<file path="config.mk">
export PLATFORM = asap7
export DESIGN_NAME = mul_seq_param
export DESIGN_NICKNAME = d
export VERILOG_FILES = /design/src/rtl/mul_seq_param.sv
export SDC_FILE = /design/constraint.sdc
export NUM_CORES = 1
export LEC_CHECK = 0
export BUFFER_PORTS_ARGS = -buffer_cell BUFx2_ASAP7_75t_R
export CORE_ASPECT_RATIO = 1.25
export CORE_UTILIZATION = 56
export CORNER = BC
export CTS_BUF_LIST = BUFx2_ASAP7_75t_R
export CTS_CLUSTER_SIZE = 10
export DETAILED_ROUTE_END_ITERATION = 8
export MAX_ROUTING_LAYER = M5
export PLACE_DENSITY = 0.8
export SETUP_SLACK_MARGIN = 40.0
export SYNTH_ARGS = -nofsm -noshare
export SYNTH_HDL_FRONTEND = slang
export SYNTH_SLANG_ARGS = --single-unit
</file>
<file path="constraint.sdc">
# times in ps, capacitances in fF
create_clock -name clk -period 290 [get_ports clk]
set_input_delay 0 -clock clk [delete_from_list [all_inputs] [get_ports clk]]
set_output_delay 0 -clock clk [all_outputs]
set_load 1 [all_outputs]
</file>
<file path="src/rtl/mul_seq_param.sv">
// Sequential shift-add multiplier with valid/ready handshakes on both sides.
// Takes one add-and-shift step per cycle and supports signed/unsigned operands and optional early termination.
`timescale 1ns/1ps
module mul_seq_param #(
  parameter int unsigned DATA_WIDTH = 8,
  parameter int unsigned ID_SIZE    = 8,
  parameter int unsigned EARLY_TERM = 1
) (
  input  logic                              clk,
  input  logic                              rst,
  input  logic                              in_valid,
  output logic                              in_ready,
  input  logic [DATA_WIDTH-1:0]             a_in,
  input  logic [DATA_WIDTH-1:0]             b_in,
  input  logic                              signed_mode,
  input  logic [ID_SIZE-1:0]                id_in,
  output logic                              res_valid,
  input  logic                              res_ready,
  output logic [ID_SIZE+2*DATA_WIDTH:0]     result,
  output logic                              busy
);

  localparam int unsigned W  = DATA_WIDTH;
  localparam int unsigned PW = 2 * DATA_WIDTH;
  localparam int unsigned RW = ID_SIZE + 1 + PW;
  localparam int unsigned CW = (W > 1) ? $clog2(W) : 1;

  typedef enum logic [1:0] {S_IDLE, S_CALC, S_DONE} state_t;

  state_t            state, state_n;
  logic [PW-1:0]     mcand, mcand_n;
  logic [W-1:0]      mplier, mplier_n;
  logic [PW-1:0]     acc, acc_n;
  logic [CW-1:0]     cnt, cnt_n;
  logic              neg, neg_n;
  logic [ID_SIZE-1:0] id_r, id_n;
  logic              sm_r, sm_n;
  logic [RW-1:0]     result_r, result_n;

  logic [W-1:0]      a_mag, b_mag;
  logic [PW-1:0]     acc_add;
  logic [W-1:0]      mplier_shr;
  logic              last_step;

  // Operand magnitudes; the most negative value maps to 2^(W-1), which still fits in W bits.
  assign a_mag      = (signed_mode && a_in[W-1]) ? (~a_in) + W'(1) : a_in;
  assign b_mag      = (signed_mode && b_in[W-1]) ? (~b_in) + W'(1) : b_in;
  assign acc_add    = acc + (mplier[0] ? mcand : '0);
  assign mplier_shr = mplier >> 1;
  assign last_step  = (cnt == CW'(W - 1)) || ((EARLY_TERM != 0) && (mplier_shr == '0));

  // Next-state and datapath update.
  always_comb begin
    state_n  = state;
    mcand_n  = mcand;
    mplier_n = mplier;
    acc_n    = acc;
    cnt_n    = cnt;
    neg_n    = neg;
    id_n     = id_r;
    sm_n     = sm_r;
    result_n = result_r;
    case (state)
      S_IDLE: begin
        if (in_valid) begin
          mcand_n  = PW'(a_mag);
          mplier_n = b_mag;
          acc_n    = '0;
          cnt_n    = '0;
          neg_n    = signed_mode & (a_in[W-1] ^ b_in[W-1]);
          id_n     = id_in;
          sm_n     = signed_mode;
          state_n  = S_CALC;
        end
      end
      S_CALC: begin
        acc_n    = acc_add;
        mcand_n  = mcand << 1;
        mplier_n = mplier_shr;
        cnt_n    = cnt + CW'(1);
        if (last_step) begin
          result_n = {id_r, sm_r, (neg ? (~acc_add) + PW'(1) : acc_add)};
          state_n  = S_DONE;
        end
      end
      S_DONE: begin
        if (res_ready) state_n = S_IDLE;
      end
      default: state_n = S_IDLE;
    endcase
  end

  always_ff @(posedge clk) begin
    if (rst) begin
      state    <= S_IDLE;
      mcand    <= '0;
      mplier   <= '0;
      acc      <= '0;
      cnt      <= '0;
      neg      <= 1'b0;
      id_r     <= '0;
      sm_r     <= 1'b0;
      result_r <= '0;
    end else begin
      state    <= state_n;
      mcand    <= mcand_n;
      mplier   <= mplier_n;
      acc      <= acc_n;
      cnt      <= cnt_n;
      neg      <= neg_n;
      id_r     <= id_n;
      sm_r     <= sm_n;
      result_r <= result_n;
    end
  end

  // Handshake flags are decoded directly from the state register.
  assign in_ready  = (state == S_IDLE) && !rst;
  assign res_valid = (state == S_DONE);
  assign busy      = (state != S_IDLE);
  assign result    = result_r;

endmodule
</file>
<file path="asap7_excerpts/config.mk">
# Some lines of asap7/config.mk
# The design's config.mk overrides what is set with ?=.
export DONT_USE_CELLS          = *x1p*_ASAP7* *xp*_ASAP7*
export DONT_USE_CELLS          += SDF* ICG*
export IO_PLACER_H             ?= M4
export IO_PLACER_V             ?= M5
export MIN_ROUTING_LAYER       ?= M2
export MIN_CLK_ROUTING_LAYER   ?= M4
export MAX_ROUTING_LAYER       ?= M7
</file>
<file path="asap7_excerpts/tech.lef">
# Some lines of asap7/lef/asap7_tech_1x_201209.lef
LAYER M1
  TYPE ROUTING ;
  DIRECTION VERTICAL ;
  PITCH 0.036 ;
  WIDTH 0.018 ;
END M1
LAYER M2
  TYPE ROUTING ;
  DIRECTION HORIZONTAL ;
  WIDTH 0.018 ;
  PITCH 0.045 0.036 ;
END M2
LAYER M3
  TYPE ROUTING ;
  DIRECTION VERTICAL ;
  PITCH 0.036 ;
  WIDTH 0.018 ;
END M3
LAYER M4
  TYPE ROUTING ;
  DIRECTION HORIZONTAL ;
  PITCH 0.048 ;
  WIDTH 0.024 ;
END M4
LAYER M5
  TYPE ROUTING ;
  DIRECTION VERTICAL ;
  PITCH 0.048 ;
  WIDTH 0.024 ;
END M5
LAYER M6
  TYPE ROUTING ;
  DIRECTION HORIZONTAL ;
  PITCH 0.064 ;
  WIDTH 0.032 ;
END M6
LAYER M7
  TYPE ROUTING ;
  DIRECTION VERTICAL ;
  PITCH 0.064 ;
  WIDTH 0.032 ;
  TYPE ROUTING ;
  DIRECTION VERTICAL ;
END M7
# Some lines of asap7/lef/asap7sc7p5t_28_R_1x_220121a.lef
SITE asap7sc7p5t
  CLASS CORE ;
  SIZE 0.054 BY 0.270 ;
END asap7sc7p5t
</file>
<file path="asap7_excerpts/setRC.tcl">
# Some lines of asap7/setRC.tcl
# Resistance in kohm and capacitance in fF, per um of wire. Final timing uses extracted values instead.
set_layer_rc -layer M2 -resistance 4.62311E-02 -capacitance 1.84542E-01
set_layer_rc -layer M3 -resistance 3.63251E-02 -capacitance 1.53955E-01
set_layer_rc -layer M4 -resistance 2.03083E-02 -capacitance 1.89434E-01
set_layer_rc -layer M5 -resistance 1.93005E-02 -capacitance 1.71593E-01
set_layer_rc -layer M6 -resistance 1.18619E-02 -capacitance 1.76146E-01
set_layer_rc -layer M7 -resistance 1.25311E-02 -capacitance 1.47030E-01
set_wire_rc -signal -resistance 3.23151E-02 -capacitance 1.73323E-01
set_wire_rc -clock -resistance 5.13971E-02 -capacitance 1.44549E-01
</file>
<file path="asap7_excerpts/cells.lib">
/* An excerpt, not the whole library; the values are those that the flow read. Cells: for some kinds
   of gate, the type with the most total area after synthesis (run 1). Some cells of the worst setup
   path after synthesis (run 1) are included. Delay tables are given for some arcs of that path, cut
   to the rows and columns near its slews and loads. Where several tables fit an arc's edges, the
   slowest sets its delay; tables that set no delay on this path are left out. All files have the
   units and conditions of the first. Other cells, attributes and tables are omitted. */
/* asap7/lib/NLDM/asap7sc7p5t_AO_RVT_FF_nldm_211120.lib.gz */
library (asap7sc7p5t_AO_RVT_FF_nldm_211120) {
  delay_model : table_lookup;
  capacitive_load_unit (1,ff);
  leakage_power_unit : "1pW";
  time_unit : "1ps";
  voltage_unit : "1V";
  nom_temperature : 0;
  nom_voltage : 0.77;
  operating_conditions (PVT_0P77V_0C) {
    process : 1;
    temperature : 0;
    voltage : 0.77;
  }
  lu_table_template (delay_template_7x7_x1) {
    variable_1 : input_net_transition;
    variable_2 : total_output_net_capacitance;
  }
  cell (AOI211x1_ASAP7_75t_R) {
    area : 0.17496;
    pin (Y) {
      direction : output;
      function : "(!A1 * !B * !C) + (!A2 * !B * !C)";
      timing () {
        related_pin : "A2";
        timing_sense : negative_unate;
        timing_type : combinational;
        cell_rise (delay_template_7x7_x1) {
          index_1 ("5, 10, 20");
          index_2 ("1.44, 2.88, 5.76, 11.52");
          values ( \
            "12.2701, 17.7861, 28.6861, 50.4146", \
            "13.2441, 18.8018, 29.7402, 51.4834", \
            "14.8588, 20.5633, 31.5111, 53.3311" \
          );
        }
      }
    }
    pin (A1) {
      direction : input;
      capacitance : 0.91577;
    }
    pin (A2) {
      direction : input;
      capacitance : 0.997;
    }
    pin (B) {
      direction : input;
      capacitance : 0.975073;
    }
    pin (C) {
      direction : input;
      capacitance : 1.05968;
    }
  }
}
/* asap7/lib/NLDM/asap7sc7p5t_INVBUF_RVT_FF_nldm_220122.lib.gz */
library (asap7sc7p5t_INVBUF_RVT_FF_nldm_211120) {
  lu_table_template (delay_template_7x7_x1) {
    variable_1 : input_net_transition;
    variable_2 : total_output_net_capacitance;
  }
  cell (BUFx3_ASAP7_75t_R) {
    area : 0.08748;
    pin (Y) {
      direction : output;
      function : "A";
      timing () {
        related_pin : "A";
        timing_sense : positive_unate;
        timing_type : combinational;
        cell_fall (delay_template_7x7_x1) {
          index_1 ("5, 10");
          index_2 ("2.88, 5.76, 11.52");
          values ( \
            "13.7857, 16.5021, 21.2998", \
            "15.4008, 18.1104, 22.91" \
          );
        }
      }
    }
    pin (A) {
      direction : input;
      capacitance : 0.693513;
    }
  }
}
/* asap7/lib/NLDM/asap7sc7p5t_OA_RVT_FF_nldm_211120.lib.gz */
library (asap7sc7p5t_OA_RVT_FF_nldm_211120) {
  lu_table_template (delay_template_7x7_x1) {
    variable_1 : input_net_transition;
    variable_2 : total_output_net_capacitance;
  }
  cell (OA211x2_ASAP7_75t_R) {
    area : 0.11664;
    leakage_power () {
      value : 109.87;
    }
    pin (Y) {
      direction : output;
      function : "(A1 * B * C) + (A2 * B * C)";
      timing () {
        related_pin : "A2";
        timing_sense : positive_unate;
        timing_type : combinational;
        cell_fall (delay_template_7x7_x1) {
          index_1 ("5, 10, 20");
          index_2 ("1.44, 2.88");
          values ( \
            "22.2619, 25.0591", \
            "23.5575, 26.3436", \
            "26.6167, 29.4031" \
          );
        }
      }
    }
    pin (A1) {
      direction : input;
      capacitance : 0.541166;
    }
    pin (A2) {
      direction : input;
      capacitance : 0.570419;
    }
    pin (B) {
      direction : input;
      capacitance : 0.437017;
    }
    pin (C) {
      direction : input;
      capacitance : 0.447261;
    }
  }
}
/* asap7/lib/NLDM/asap7sc7p5t_SIMPLE_RVT_FF_nldm_211120.lib.gz */
library (asap7sc7p5t_SIMPLE_RVT_FF_nldm_250407) {
  lu_table_template (delay_template_7x7) {
    variable_1 : input_net_transition;
    variable_2 : total_output_net_capacitance;
  }
  cell (NOR2x1_ASAP7_75t_R) {
    area : 0.08748;
    cell_leakage_power : 45.8729;
    leakage_power () {
      value : 45.8729;
    }
    pin (Y) {
      direction : output;
      function : "(!A * !B)";
    }
    pin (A) {
      direction : input;
      capacitance : 1.08944;
    }
    pin (B) {
      direction : input;
      capacitance : 1.10419;
    }
  }
  cell (NOR3x1_ASAP7_75t_R) {
    area : 0.16038;
    pin (Y) {
      direction : output;
      function : "(!A * !B * !C)";
      timing () {
        related_pin : "B";
        timing_sense : negative_unate;
        timing_type : combinational;
        cell_fall (delay_template_7x7) {
          index_1 ("5, 10, 20");
          index_2 ("0.72, 1.44, 2.88, 5.76");
          values ( \
            "8.40637, 10.2052, 13.6794, 20.475", \
            "9.85096, 11.6699, 15.1826, 22.0241", \
            "12.4117, 14.5672, 18.2707, 25.1415" \
          );
        }
      }
    }
    pin (A) {
      direction : input;
      capacitance : 1.43523;
    }
    pin (B) {
      direction : input;
      capacitance : 1.39649;
    }
    pin (C) {
      direction : input;
      capacitance : 1.3572;
    }
  }
  cell (XNOR2x2_ASAP7_75t_R) {
    area : 0.16038;
    cell_leakage_power : 154.365;
    leakage_power () {
      value : 154.365;
    }
    pin (Y) {
      direction : output;
      function : "(A * B) + (!A * !B)";
      timing () {
        related_pin : "A";
        timing_sense : negative_unate;
        timing_type : combinational;
        when : "!B";
        cell_fall (delay_template_7x7) {
          index_1 ("5, 10, 20");
          index_2 ("2.88, 5.76");
          values ( \
            "26.9705, 31.2209", \
            "28.4222, 32.6686", \
            "30.7988, 35.0457" \
          );
        }
      }
    }
    pin (A) {
      direction : input;
      capacitance : 1.08224;
    }
    pin (B) {
      direction : input;
      capacitance : 1.01434;
    }
  }
}
/* asap7/lib/NLDM/asap7sc7p5t_SEQ_RVT_FF_nldm_220123.lib */
library (asap7sc7p5t_SEQ_RVT_FF_nldm_220123) {
  lu_table_template (delay_template_7x7) {
    variable_1 : input_net_transition;
    variable_2 : total_output_net_capacitance;
  }
  cell (DFFHQNx1_ASAP7_75t_R) {
    area : 0.2916;
    leakage_power () {
      value : 150.698;
    }
    pin (QN) {
      direction : output;
      function : "IQN";
      timing () {
        related_pin : "CLK";
        timing_sense : non_unate;
        timing_type : rising_edge;
        cell_rise (delay_template_7x7) {
          index_1 ("5, 10");
          index_2 ("2.88, 5.76");
          values ( \
            "42.5329, 51.6495", \
            "44.0722, 53.2093" \
          );
        }
      }
    }
    pin (CLK) {
      direction : input;
      capacitance : 0.52201;
    }
    pin (D) {
      direction : input;
      capacitance : 0.62135;
    }
    ff (IQN,IQNN) {
      clocked_on : "CLK";
      next_state : "!D";
    }
  }
}
</file>
* The excerpt's cells in the synthesized netlist (run 1) *
instances and area
  cell              number  total area (um2)
  DFFHQNx1          80      23.328
  XNOR2x2           36      5.774
  OA211x2           41      4.782
  NOR2x1            43      3.762
  NOR3x1            9       1.443
  BUFx3             15      1.312
  AOI211x1          6       1.050
  other types (37)  484     48.435
  all cells         714     89.886

* Cell delays on the worst setup path before layout (run 1) *
No wires, ideal clock.

launch
  kind = reg-to-reg
  launch clock arrival = 0.0 ps

arcs
  cell      arc        edge in and out  slew at the input (ps)  fanout  load (fF)  arc delay (ps)  arrival at the output (ps)
  DFFHQNx1  CLK to QN  rise to rise     0.0                     5       3.93       44.3            44.3
  BUFx6f    A to Y     rise to rise     31.8                    10      10.07      21.3            65.6
  NOR3x1    B to Y     rise to fall     14.1                    2       1.71       13.5            79.1
  OR4x1     C to Y     fall to fall     18.2                    2       1.53       30.5            109.7
  AO32x1    B1 to Y    fall to fall     14.3                    1       0.69       23.0            132.6
  BUFx3     A to Y     fall to fall     8.6                     6       5.44       17.4            150.0
  AOI221x1  B1 to Y    fall to rise     12.3                    1       1.08       12.5            162.5
  XNOR2x2   A to Y     rise to fall     18.1                    5       4.15       32.2            194.8
  OR4x1     B to Y     fall to fall     15.3                    2       1.94       30.3            225.1
  AOI211x1  A2 to Y    fall to rise     16.3                    3       3.02       20.4            245.5
  XNOR2x2   B to Y     rise to fall     35.9                    1       0.57       28.2            273.7
  OA211x2   A2 to Y    fall to fall     6.9                     1       0.62       21.2            294.9

end of the path
  arrival = 294.9 ps
  required time = 279.9 ps
  slack = -15.0 ps

==> flow_metrics.env, run 1 <==
export IMPL_outcome="complete, but fails checks"
export IMPL_violations="negative setup slack"
export IMPL_synth_seq_cells=80
export IMPL_drv_slew=0
export IMPL_num_rows=52
export IMPL_vias=7831
export IMPL_ctsLongestPathBuffers=2
export IMPL_io_buffers=56
export IMPL_pin_count=57
export IMPL_viasPerCell=7.581
export IMPL_grt_max_degree=33
export IMPL_ys_warn_count=1
export IMPL_cp_start_kind="flop"
export IMPL_nets=953
export IMPL_drt_iter0_markers=198
export IMPL_area_growth_synth_to_final_pct=24.83
export IMPL_placed_cell_area_sq_um=101.6
export IMPL_routedWlPerCell_um=2.114
export IMPL_fin_crit_sh_pct=105.7
export IMPL_worst_pin_slew_ps=140.1
export IMPL_cts_sinks=80
export IMPL_root_buffer="BUFx2"
export IMPL_start_util_pct=56.73
export IMPL_final_cell_mix="BUFx2 (155), BUFx3 (93), DFFHQNx1 (78)"
export IMPL_required_ps=341
export IMPL_avgSynthCellArea_sq_um=0.1259
export IMPL_drive_gt1_share_pct=53.93
export IMPL_grtUsageTotal_pct=15.80
export IMPL_seq_area_sq_um=23.36
export IMPL_multi_input_area_sq_um=59.17
export IMPL_grt_overflow=0
export IMPL_htreeDepth=3
export IMPL_wirelength_um=2184
export IMPL_slew_headroom_pct=56.23
export IMPL_cts_tree="built"
export IMPL_first_global_vias=7334
export IMPL_hold_path_class="primary input to flop"
export IMPL_fin_skew_ps=5.844
export IMPL_post_route_cell_area_sq_um=112.2
export IMPL_die_h_um=16.16
export IMPL_synth_distinct_cells=44
export IMPL_max_freq_ghz=3.261
export IMPL_syn_inst=714
export IMPL_place_inst=914
export IMPL_powerDensity_nw_per_um2=9983
export IMPL_worst_setup_path_end_kind="flop"
export IMPL_die_area_sq_um=215.5
export IMPL_crit_arrival_ps=358
export IMPL_synth_flop_cell="DFFHQNx1"
export IMPL_async_flop_share_pct=0
export IMPL_hold_start="res_ready"
export IMPL_worstSetupPathType="flop to flop"
export IMPL_ys_seq_area_share_pct=25.95
export IMPL_fin_crit_ps=306.7
export IMPL_postLayoutCoreUtil_pct=70.81
export IMPL_vdd_drop_max_mv=5.312
export IMPL_finalHoldViolCount=0
export IMPL_first_pass_iters=4
export IMPL_crit_fanout=7
export IMPL_power_leakage_nw=82.49
export IMPL_crit_start="mplier[0]"
export IMPL_core_area_sq_um=158.5
export IMPL_synth_nets=743
export IMPL_reg2reg_from="mplier[0]"
export IMPL_finalWorstSetupSlack_ps=-16.66
export IMPL_maxCapViolations=0
export IMPL_gp_congestion=0.6758
export IMPL_setup_violations=9
export IMPL_stdcell_count=1033
export IMPL_drc=0
export IMPL_grt_pass1_wl_um=3410
export IMPL_rsz0062_at_grt="yes"
export IMPL_place_hpwl_um=1485
export IMPL_drt_antenna_violating_nets=0
export IMPL_syn_area_sq_um=89.89
export IMPL_diodes=0
export IMPL_clock_latency_ps=54
export IMPL_path_clk_slew_ps=37
export IMPL_die_w_um=13.33
export IMPL_mostFrequentLayoutCell="BUFx2"
export IMPL_cts_buffers=9
export IMPL_nFillCells=679
## synth_stat cells (all sizes together) (7+ instances only)
cell type | instances | area, sq um
OR3 | 34 | 2.989
XOR2 | 11 | 1.764
OA222 | 8 | 1.400
BUF | 62 | 5.176
OA211 | 41 | 4.782
OR5 | 8 | 0.9331
XNOR2 | 41 | 6.648
AND3 | 25 | 2.187
OR4 | 18 | 1.837
OR2 | 17 | 1.487
OA21 | 30 | 3.062
AO211 | 7 | 1.633
NAND2 | 31 | 2.712
OAI21 | 11 | 1.283
DFFHQN | 80 | 23.33
NOR3 | 9 | 1.443
AND2 | 41 | 3.587
AO32 | 18 | 2.100
NOR2 | 43 | 3.762
OAI22 | 13 | 1.895
AO21 | 37 | 3.237
INV | 64 | 2.814
AOI21 | 12 | 1.400
## final timing paths
check,to,slack [ps],cells after the start
min reg2reg,cnt[2],51,2
max reg2reg,result[11],-17,9
min,state[1],8,7
max,result[11],-17,9
## power by group
group	internal, mW	switching, mW	leakage [nW]
logic	0.192	0.186	68.3
clock network	0.0667	0.185	1.03
registers	0.464	0.0256	13.2
total	0.723	0.397	82.5
## sequential cells by signal (all words and copies together) (netlist names)
signal	cells
id_r	8
cnt	3
sm_r	1
acc	16
result	25
mplier	8
state	2
mcand	16
neg	1
## per-stage QoR
step | power (mW) | hold WS (ps) | setup slack [ps] | TNS (ps)
2_1_floorplan | 0.7567 | 1.530 | -9.926 | -10.98
3_3_place_gp | 0.8200 | 19.91 | -12.20 | -54.88
3_5_place_dp | 0.8248 | 20.22 | -14.15 | -75.75
4_1_cts | 1.097 | 0.1468 | -13.55 | -64.66
5_1_grt | 1.143 | 5.128 | -21.56 | -157.6
6_report | 1.120 | 7.947 | -16.66 | -101.6
## cell families (layout without fill, tap and decap cells)
logic type / after synthesis / in the layout / synth area share, %
AOI/OAI and AO/OA: 211 / 211 / 29.83
xor gates and xnor gates: 52 / 52 / 9.359
buffers and inverters: 126 / 341 / 8.889
adders and majority gates: 4 / 4 / 0.5839
and+or+nand+nor: 241 / 241 / 25.39
DFF: 80 / 80 / 25.95
## routing by layer
metal  track usage [%]  vias up  routed length [um]
M7                   -        -                   0
M3               28.34      505                1226
M5               3.958        0                  82
M6                   -        0                   0
M1                   -     2978                   -
M2               23.41     4272                 684
M4               2.557       76                 191
## layout make-up
cell class                 instances  share of cell area, %
multi-input combinational        508                  52.73
sequential                        80                  20.82
timing repair buffer             261                  19.75
tap                              104                  2.703
inverter                          64                  2.534
clock inverter                     7                 0.8836
clock buffer                       9                 0.5847
## worst max-delay path, stage by stage (launching register included)
cell      delay [ps]
DFFHQNx2          62
OR3x2             31
OR4x1             28
AO32x2            35
AOI221x1          14
XNOR2x2           27
OR4x1             30
AOI211x1          22
XNOR2x2           30
OA211x2           21
## what timing repair did
item | 4_1_cts | 5_1_grt
cloned | 2 | 2
setup buffers | 4 | 5
setup endpoints to repair | 21 | 24
gates resized for setup | 12 | 16
hold buffers | 89 | 1
pin swaps | 4 | 28
hold endpoints to repair | 35 | 1
Power figures use the tool's default switching activity.
==> run 2: changes to the inputs <==
--- a/config.mk
+++ b/config.mk
@@ -13,7 +13,7 @@
 export CTS_CLUSTER_SIZE = 10
 export DETAILED_ROUTE_END_ITERATION = 8
 export MAX_ROUTING_LAYER = M5
-export PLACE_DENSITY = 0.8
+export PLACE_DENSITY_LB_ADDON = 0.15
 export SETUP_SLACK_MARGIN = 40.0
 export SYNTH_ARGS = -nofsm -noshare
 export SYNTH_HDL_FRONTEND = slang
==> run 2 against run 1 <==
The run still ends with negative setup slack unresolved. Largest cell class unchanged. Clock skew down 0.67 ps. Critical endpoint unchanged. Final cell count down 0.39%. Hold slack worse by 3.8 ps. Largest power group unchanged.
==> flow_metrics.env, run 2 (synthesized netlist as in run 1, its figures left out) <==
export IMPL_outcome="complete, but fails checks"
export IMPL_violations="negative setup slack"
export IMPL_io_buffers=56
export IMPL_finalHoldViolCount=0
export IMPL_min_path_cells=4
export IMPL_grt_pass1_wl_um=3357
export IMPL_drv_slew=0
export IMPL_hold_path_class="primary input to flop"
export IMPL_cp_slowest_stage_delay_ps=57
export IMPL_wl_m3_um=1237
export IMPL_htreeDepth=3
export IMPL_final_cell_mix="BUFx2 (150), BUFx3 (104), DFFHQNx1 (78)"
export IMPL_die_area_sq_um=215.5
export IMPL_worst_setup_path_end_kind="flop"
export IMPL_drc=0
export IMPL_p_int_mw=0.7125
export IMPL_worstSetupPathType="flop to flop"
export IMPL_busiest_layer="M3"
export IMPL_stdcell_count=1029
export IMPL_seqPwrFrac_pct=44.4
export IMPL_rsz0062_at_grt="yes"
export IMPL_crit_start="mplier[0]"
export IMPL_place_hpwl_um=1546
export IMPL_drive_gt1_share_pct=53.51
export IMPL_root_buffer="BUFx2"
export IMPL_hold_path_end="state[0]"
export IMPL_fin_total_pwr_mw=1.099
export IMPL_reg2reg_depth=11
export IMPL_postLayoutCoreUtil_pct=70.27
export IMPL_use_m3_pct=29.64
export IMPL_grtUsageTotal_pct=15.57
export IMPL_routedWlPerCell_um=2.044
export IMPL_maxCapViolations=0
export IMPL_wl_m2_um=675
export IMPL_reg2reg_from="mplier[0]"
export IMPL_vias=7525
export IMPL_drt_antenna_violating_nets=0
export IMPL_num_rows=52
export IMPL_crit_path_top_delay_cell="DFFHQNx2"
export IMPL_die_w_um=13.33
export IMPL_path_cells="BUFx12f, BUFx12f, OA21x2, OR2x2, NAND2x1, AO221x1, AND5x1, OR4x1, AOI211x1, XNOR2x2, OA211x2"
export IMPL_crit_fanout=22
export IMPL_hold_start="rst"
export IMPL_comb_power_share_pct=33.2
export IMPL_grt_overflow=0
export IMPL_slew_headroom_pct=66.68
export IMPL_power_leakage_nw=81.04
export IMPL_mostFrequentLayoutCell="BUFx2"
export IMPL_crit_arrival_ps=352
export IMPL_nets=949
export IMPL_setup_violations=8
export IMPL_clock_latency_ps=52
export IMPL_grt_max_degree=40
export IMPL_wirelength_um=2103
export IMPL_gp_congestion=0.6553
export IMPL_fin_skew_ps=5.174
export IMPL_r2r_end="result[11]"
export IMPL_core_area_sq_um=158.5
export IMPL_diodes=0
export IMPL_fin_crit_sh_pct=106.5
export IMPL_finalWorstSetupSlack_ps=-18.91
export IMPL_place_inst=925
export IMPL_cp_top_family="simple AND/OR/NAND/NOR gates"
export IMPL_first_pass_iters=5
export IMPL_p_sw_mw=0.3867
export IMPL_max_freq_ghz=3.237
export IMPL_viasPerCell=7.313
export IMPL_grt_use_m4_pct=2.078
export IMPL_cts_tree="built"
export IMPL_route_m4_wl_um=133
export IMPL_drt_iter0_markers=175
export IMPL_cts_buffers=9
export IMPL_fin_crit_ps=308.9
export IMPL_reg2reg_setup_slack_ps=-19
export IMPL_die_h_um=16.16
export IMPL_first_global_vias=7402
export IMPL_cts_sinks=80
export IMPL_required_ps=333
export IMPL_dpl_worst_slack_ps=-15.17
export IMPL_area_growth_synth_to_final_pct=23.88
export IMPL_powerDensity_nw_per_um2=9873
export IMPL_ctsLongestPathBuffers=2
export IMPL_worst_pin_slew_ps=106.6
export IMPL_p_clk_share_pct=22.4
export IMPL_power_switching_fraction_pct=35.18
export IMPL_cp_num_buf_inv=2
export IMPL_pin_count=57
export IMPL_cp_start_kind="flop"
export IMPL_use_m2_pct=22.14
export IMPL_start_util_pct=56.73
export IMPL_vdd_drop_max_mv=4.828
export IMPL_largest_reg_flops=25
export IMPL_crit_top_cell="BUFx12f"
export IMPL_path_clk_slew_ps=35
==> run 2: cell count changes in the layout (fill, tap and decap cells not counted), sizes merged <==
cell and change:
BUF -4, CKINVDC +2, INV -2
==> run 2: what timing repair did <==
action                                  4_1_cts  5_1_grt
resized for setup                             7        5
hold buffers                                 85        0
pin swaps                                     1        9
endpoints found under the setup margin       22       24
setup buffers                                 1        2
endpoints found under the hold margin        39        0
==> run 2: tightest hold or removal path, stage by stage <==
cell    delay [ps]
BUFx2           10
BUFx2           12
BUFx3           24
NOR2x1          16
==> run 2: routing by layer <==
metal	vias to the layer above	share of wire [%]
M3	381	59
M5	0	2.7
M1	2968	-
M2	4116	32
M4	60	6.3
M7	-	0
M6	0	0
==> run 2: layout make-up <==
type | count | area [sq um]
flip-flops and latches | 80 | 23.36
inverters | 64 | 2.829
repair buffers | 257 | 21.33
clock buffers | 9 | 0.6561
multi-input cells | 508 | 58.77
fillers | 817 | 47.11
well taps | 104 | 3.033
clock inverters | 7 | 1.371
==> run 2: worst max path at each step <==
stage / endpoint / slack [ps] / cells past startpoint
finish: result[11] / -19 / 11
global route: result[11] / -23 / 11
CTS: result[11] / -13 / 9
detailed placement: result[11] / -15 / 11
global placement: result[15] / -13 / 11
floorplan: result[11] / -10 / 11
==> run 2: per-stage QoR <==
step	cell area, sq um	hold WS [ps]	TNS (ps)
floorplan	90.09	1.530	-10.98
global placement	102.4	19.58	-66.25
detailed placement	102.4	20.14	-77.72
CTS	111.0	1.930	-53.14
global route	111.3	2.624	-134.2
finish	111.3	4.099	-98.64
==> run 2: power groups by stage <==
stage / clock, mW / combinational, mW / sequential [mW]
finish: 0.246 / 0.365 / 0.488
global route: 0.261 / 0.378 / 0.490
CTS: 0.248 / 0.361 / 0.488
detailed placement: 0 / 0.327 / 0.504
global placement: 0 / 0.323 / 0.503
floorplan: 0 / 0.259 / 0.497
==> run 3: changes to the inputs <==
==> constraint.sdc (replaced) <==
# times in ps, capacitances in fF
create_clock -name clk -period 290 [get_ports clk]
set_input_delay 58 -clock clk [delete_from_list [all_inputs] [get_ports clk]]
set_output_delay 58 -clock clk [all_outputs]
set_load 1 [all_outputs]
==> run 3 against run 2 <==
The run still ends with negative setup slack unresolved. Count of clock-buffer cells in the layout unchanged. Final cell count shrank 7.3%. First-iteration DRC count rose by 1.7%. Setup slack better by 3.3 ps. Maximum frequency rose by 1.1%. Clock skew rose by 0.38 ps.
==> flow_metrics.env, run 3 (synthesized netlist as in run 1, its figures left out) <==
export IMPL_io_buffers=56
export IMPL_fin_crit_ps=305.6
export IMPL_core_area_sq_um=158.5
export IMPL_rsz0062_at_grt="yes"
export IMPL_fin_skew_ps=5.549
export IMPL_final_cell_mix="BUFx3 (111), DFFHQNx1 (77), BUFx2 (65)"
export IMPL_crit_fanout=11
export IMPL_required_ps=333
export IMPL_first_global_vias=7020
export IMPL_maxCapViolations=0
export IMPL_vias=7141
export IMPL_drc=0
export IMPL_die_area_sq_um=215.5
export IMPL_place_hpwl_um=1550
export IMPL_grt_max_degree=60
export IMPL_wirelength_um=2051
export IMPL_die_h_um=16.16
export IMPL_reg2reg_depth=10
export IMPL_cp_depth=10
export IMPL_worst_setup_path_end_kind="flop"
export IMPL_cts_tree="built"
export IMPL_power_leakage_nw=78.75
export IMPL_grt_overflow=0
export IMPL_die_w_um=13.33
export IMPL_stdcell_count=954
export IMPL_path_cells="BUFx6f, AOI21x1, OR3x1, AO33x2, OR4x1, AND5x1, OR4x1, AOI211x1, XNOR2x2, OA211x2"
export IMPL_first_pass_iters=4
export IMPL_area_growth_synth_to_final_pct=18.46
export IMPL_crit_top_cell="OR4x1"
export IMPL_cp_slowest_stage_delay_ps=62
export IMPL_diodes=0
export IMPL_fin_crit_sh_pct=105.4
export IMPL_viasPerCell=7.485
export IMPL_pin_count=57
export IMPL_outcome="complete, but fails checks"
export IMPL_ctsLongestPathBuffers=2
export IMPL_max_freq_ghz=3.272
export IMPL_postLayoutCoreUtil_pct=67.20
export IMPL_num_rows=52
export IMPL_grt_pass1_wl_um=3265
export IMPL_p_sw_mw=0.3842
export IMPL_cp_start_kind="flop"
export IMPL_drt_antenna_violating_nets=0
export IMPL_crit_arrival_ps=349
export IMPL_violations="negative setup slack"
export IMPL_worstSetupPathType="flop to flop"
export IMPL_hold_path_class="primary input to flop"
export IMPL_path_clk_slew_ps=36
export IMPL_comb_power_share_pct=31.7
export IMPL_htreeDepth=3
export IMPL_vdd_drop_max_mv=4.886
export IMPL_nets=874
export IMPL_ctsHoldBuffers=0
export IMPL_start_util_pct=56.73
export IMPL_grtUsageTotal_pct=15.07
export IMPL_gp_congestion=0.6506
export IMPL_power_switching_fraction_pct=35.56
export IMPL_place_inst=925
export IMPL_min_path_cells=3
export IMPL_seqPwrFrac_pct=45.2
export IMPL_mostFrequentLayoutCell="BUFx3"
export IMPL_largest_reg_flops=25
export IMPL_drive_gt1_share_pct=49.41
export IMPL_hold_worst_slack_ps=19.85
export IMPL_p_clk_share_pct=23.0
export IMPL_root_buffer="BUFx2"
export IMPL_finalHoldViolCount=0
export IMPL_worst_pin_slew_ps=104.7
export IMPL_drv_slew=0
export IMPL_cts_sinks=80
export IMPL_crit_path_top_delay_cell="DFFHQNx2"
export IMPL_setup_violations=9
export IMPL_cts_buffers=9
export IMPL_clock_latency_ps=52
export IMPL_slew_headroom_pct=67.28
export IMPL_routedWlPerCell_um=2.150
export IMPL_drt_iter0_markers=178
export IMPL_finalWorstSetupSlack_ps=-15.62
export IMPL_cp_top_family="simple AND/OR/NAND/NOR gates"
export IMPL_nFillCells=878
export IMPL_p_int_mw=0.6963
export IMPL_powerDensity_nw_per_um2=10150
export IMPL_cp_num_buf_inv=1
-- run 3: through the flow --
| step | TNS, ps | power [mW] | instance area, sq um | setup WS (ps) |
|---|---|---|---|---|
| after global placement | -65.28 | 0.8268 | 102.3 | -12.84 |
| after floorplan | -10.98 | 0.7567 | 90.09 | -9.926 |
| after detailed placement | -83.35 | 0.8310 | 102.3 | -16.43 |
| final | -106.0 | 1.081 | 106.5 | -15.62 |
| after CTS | -61.59 | 1.074 | 105.0 | -11.99 |
| after global routing | -160.3 | 1.109 | 106.5 | -23.30 |
-- run 3: worst register-to-register path: stages, from the launching register on --
cell	delay, ps
DFFHQNx2	62
BUFx6f	23
AOI21x1	14
OR3x1	28
AO33x2	33
OR4x1	26
AND5x1	17
OR4x1	29
AOI211x1	20
XNOR2x2	26
OA211x2	18
-- run 3: worst paths after layout --
| path | slack (ps) | startpoint | to |
|---|---|---|---|
| max | -16 | mplier[0] | result[11] |
| min | 20 | res_ready | state[1] |
| max reg2reg | -16 | mplier[0] | result[11] |
| min reg2reg | 49 | cnt[2] | cnt[2] |
-- run 3: metal layers --
layer  global-route usage, %  wire [um]
M2                     22.91        697
M3                     27.72       1178
M4                     1.784        124
M5                     2.878         51
M6                         -          0
M7                         -          0
-- run 3: final cells by class --
class	count	area [sq um]	area share, %
inverters	64	2.814	2.643
clock inverters	7	1.371	1.287
flip-flops and latches	80	23.37	21.95
repair buffers	182	16.14	15.16
multi-input cells	508	59.09	55.50
clock buffers	9	0.6561	0.6162
well taps	104	3.033	2.848
-- run 3: what timing repair did --
item | CTS | global route
gates resized for setup | 13 | 8
setup buffers | 1 | 9
setup endpoints to repair | 22 | 24
pin swaps | 7 | 18
cloned | 1 | 2
-- run 3: power by group through the flow --
stage | logic, mW | registers [mW] | clock network (mW)
after floorplan | 0.259 | 0.497 | 0
after CTS | 0.334 | 0.489 | 0.251
after detailed placement | 0.327 | 0.504 | 0
final | 0.343 | 0.489 | 0.249
after global routing | 0.355 | 0.491 | 0.263
after global placement | 0.324 | 0.503 | 0
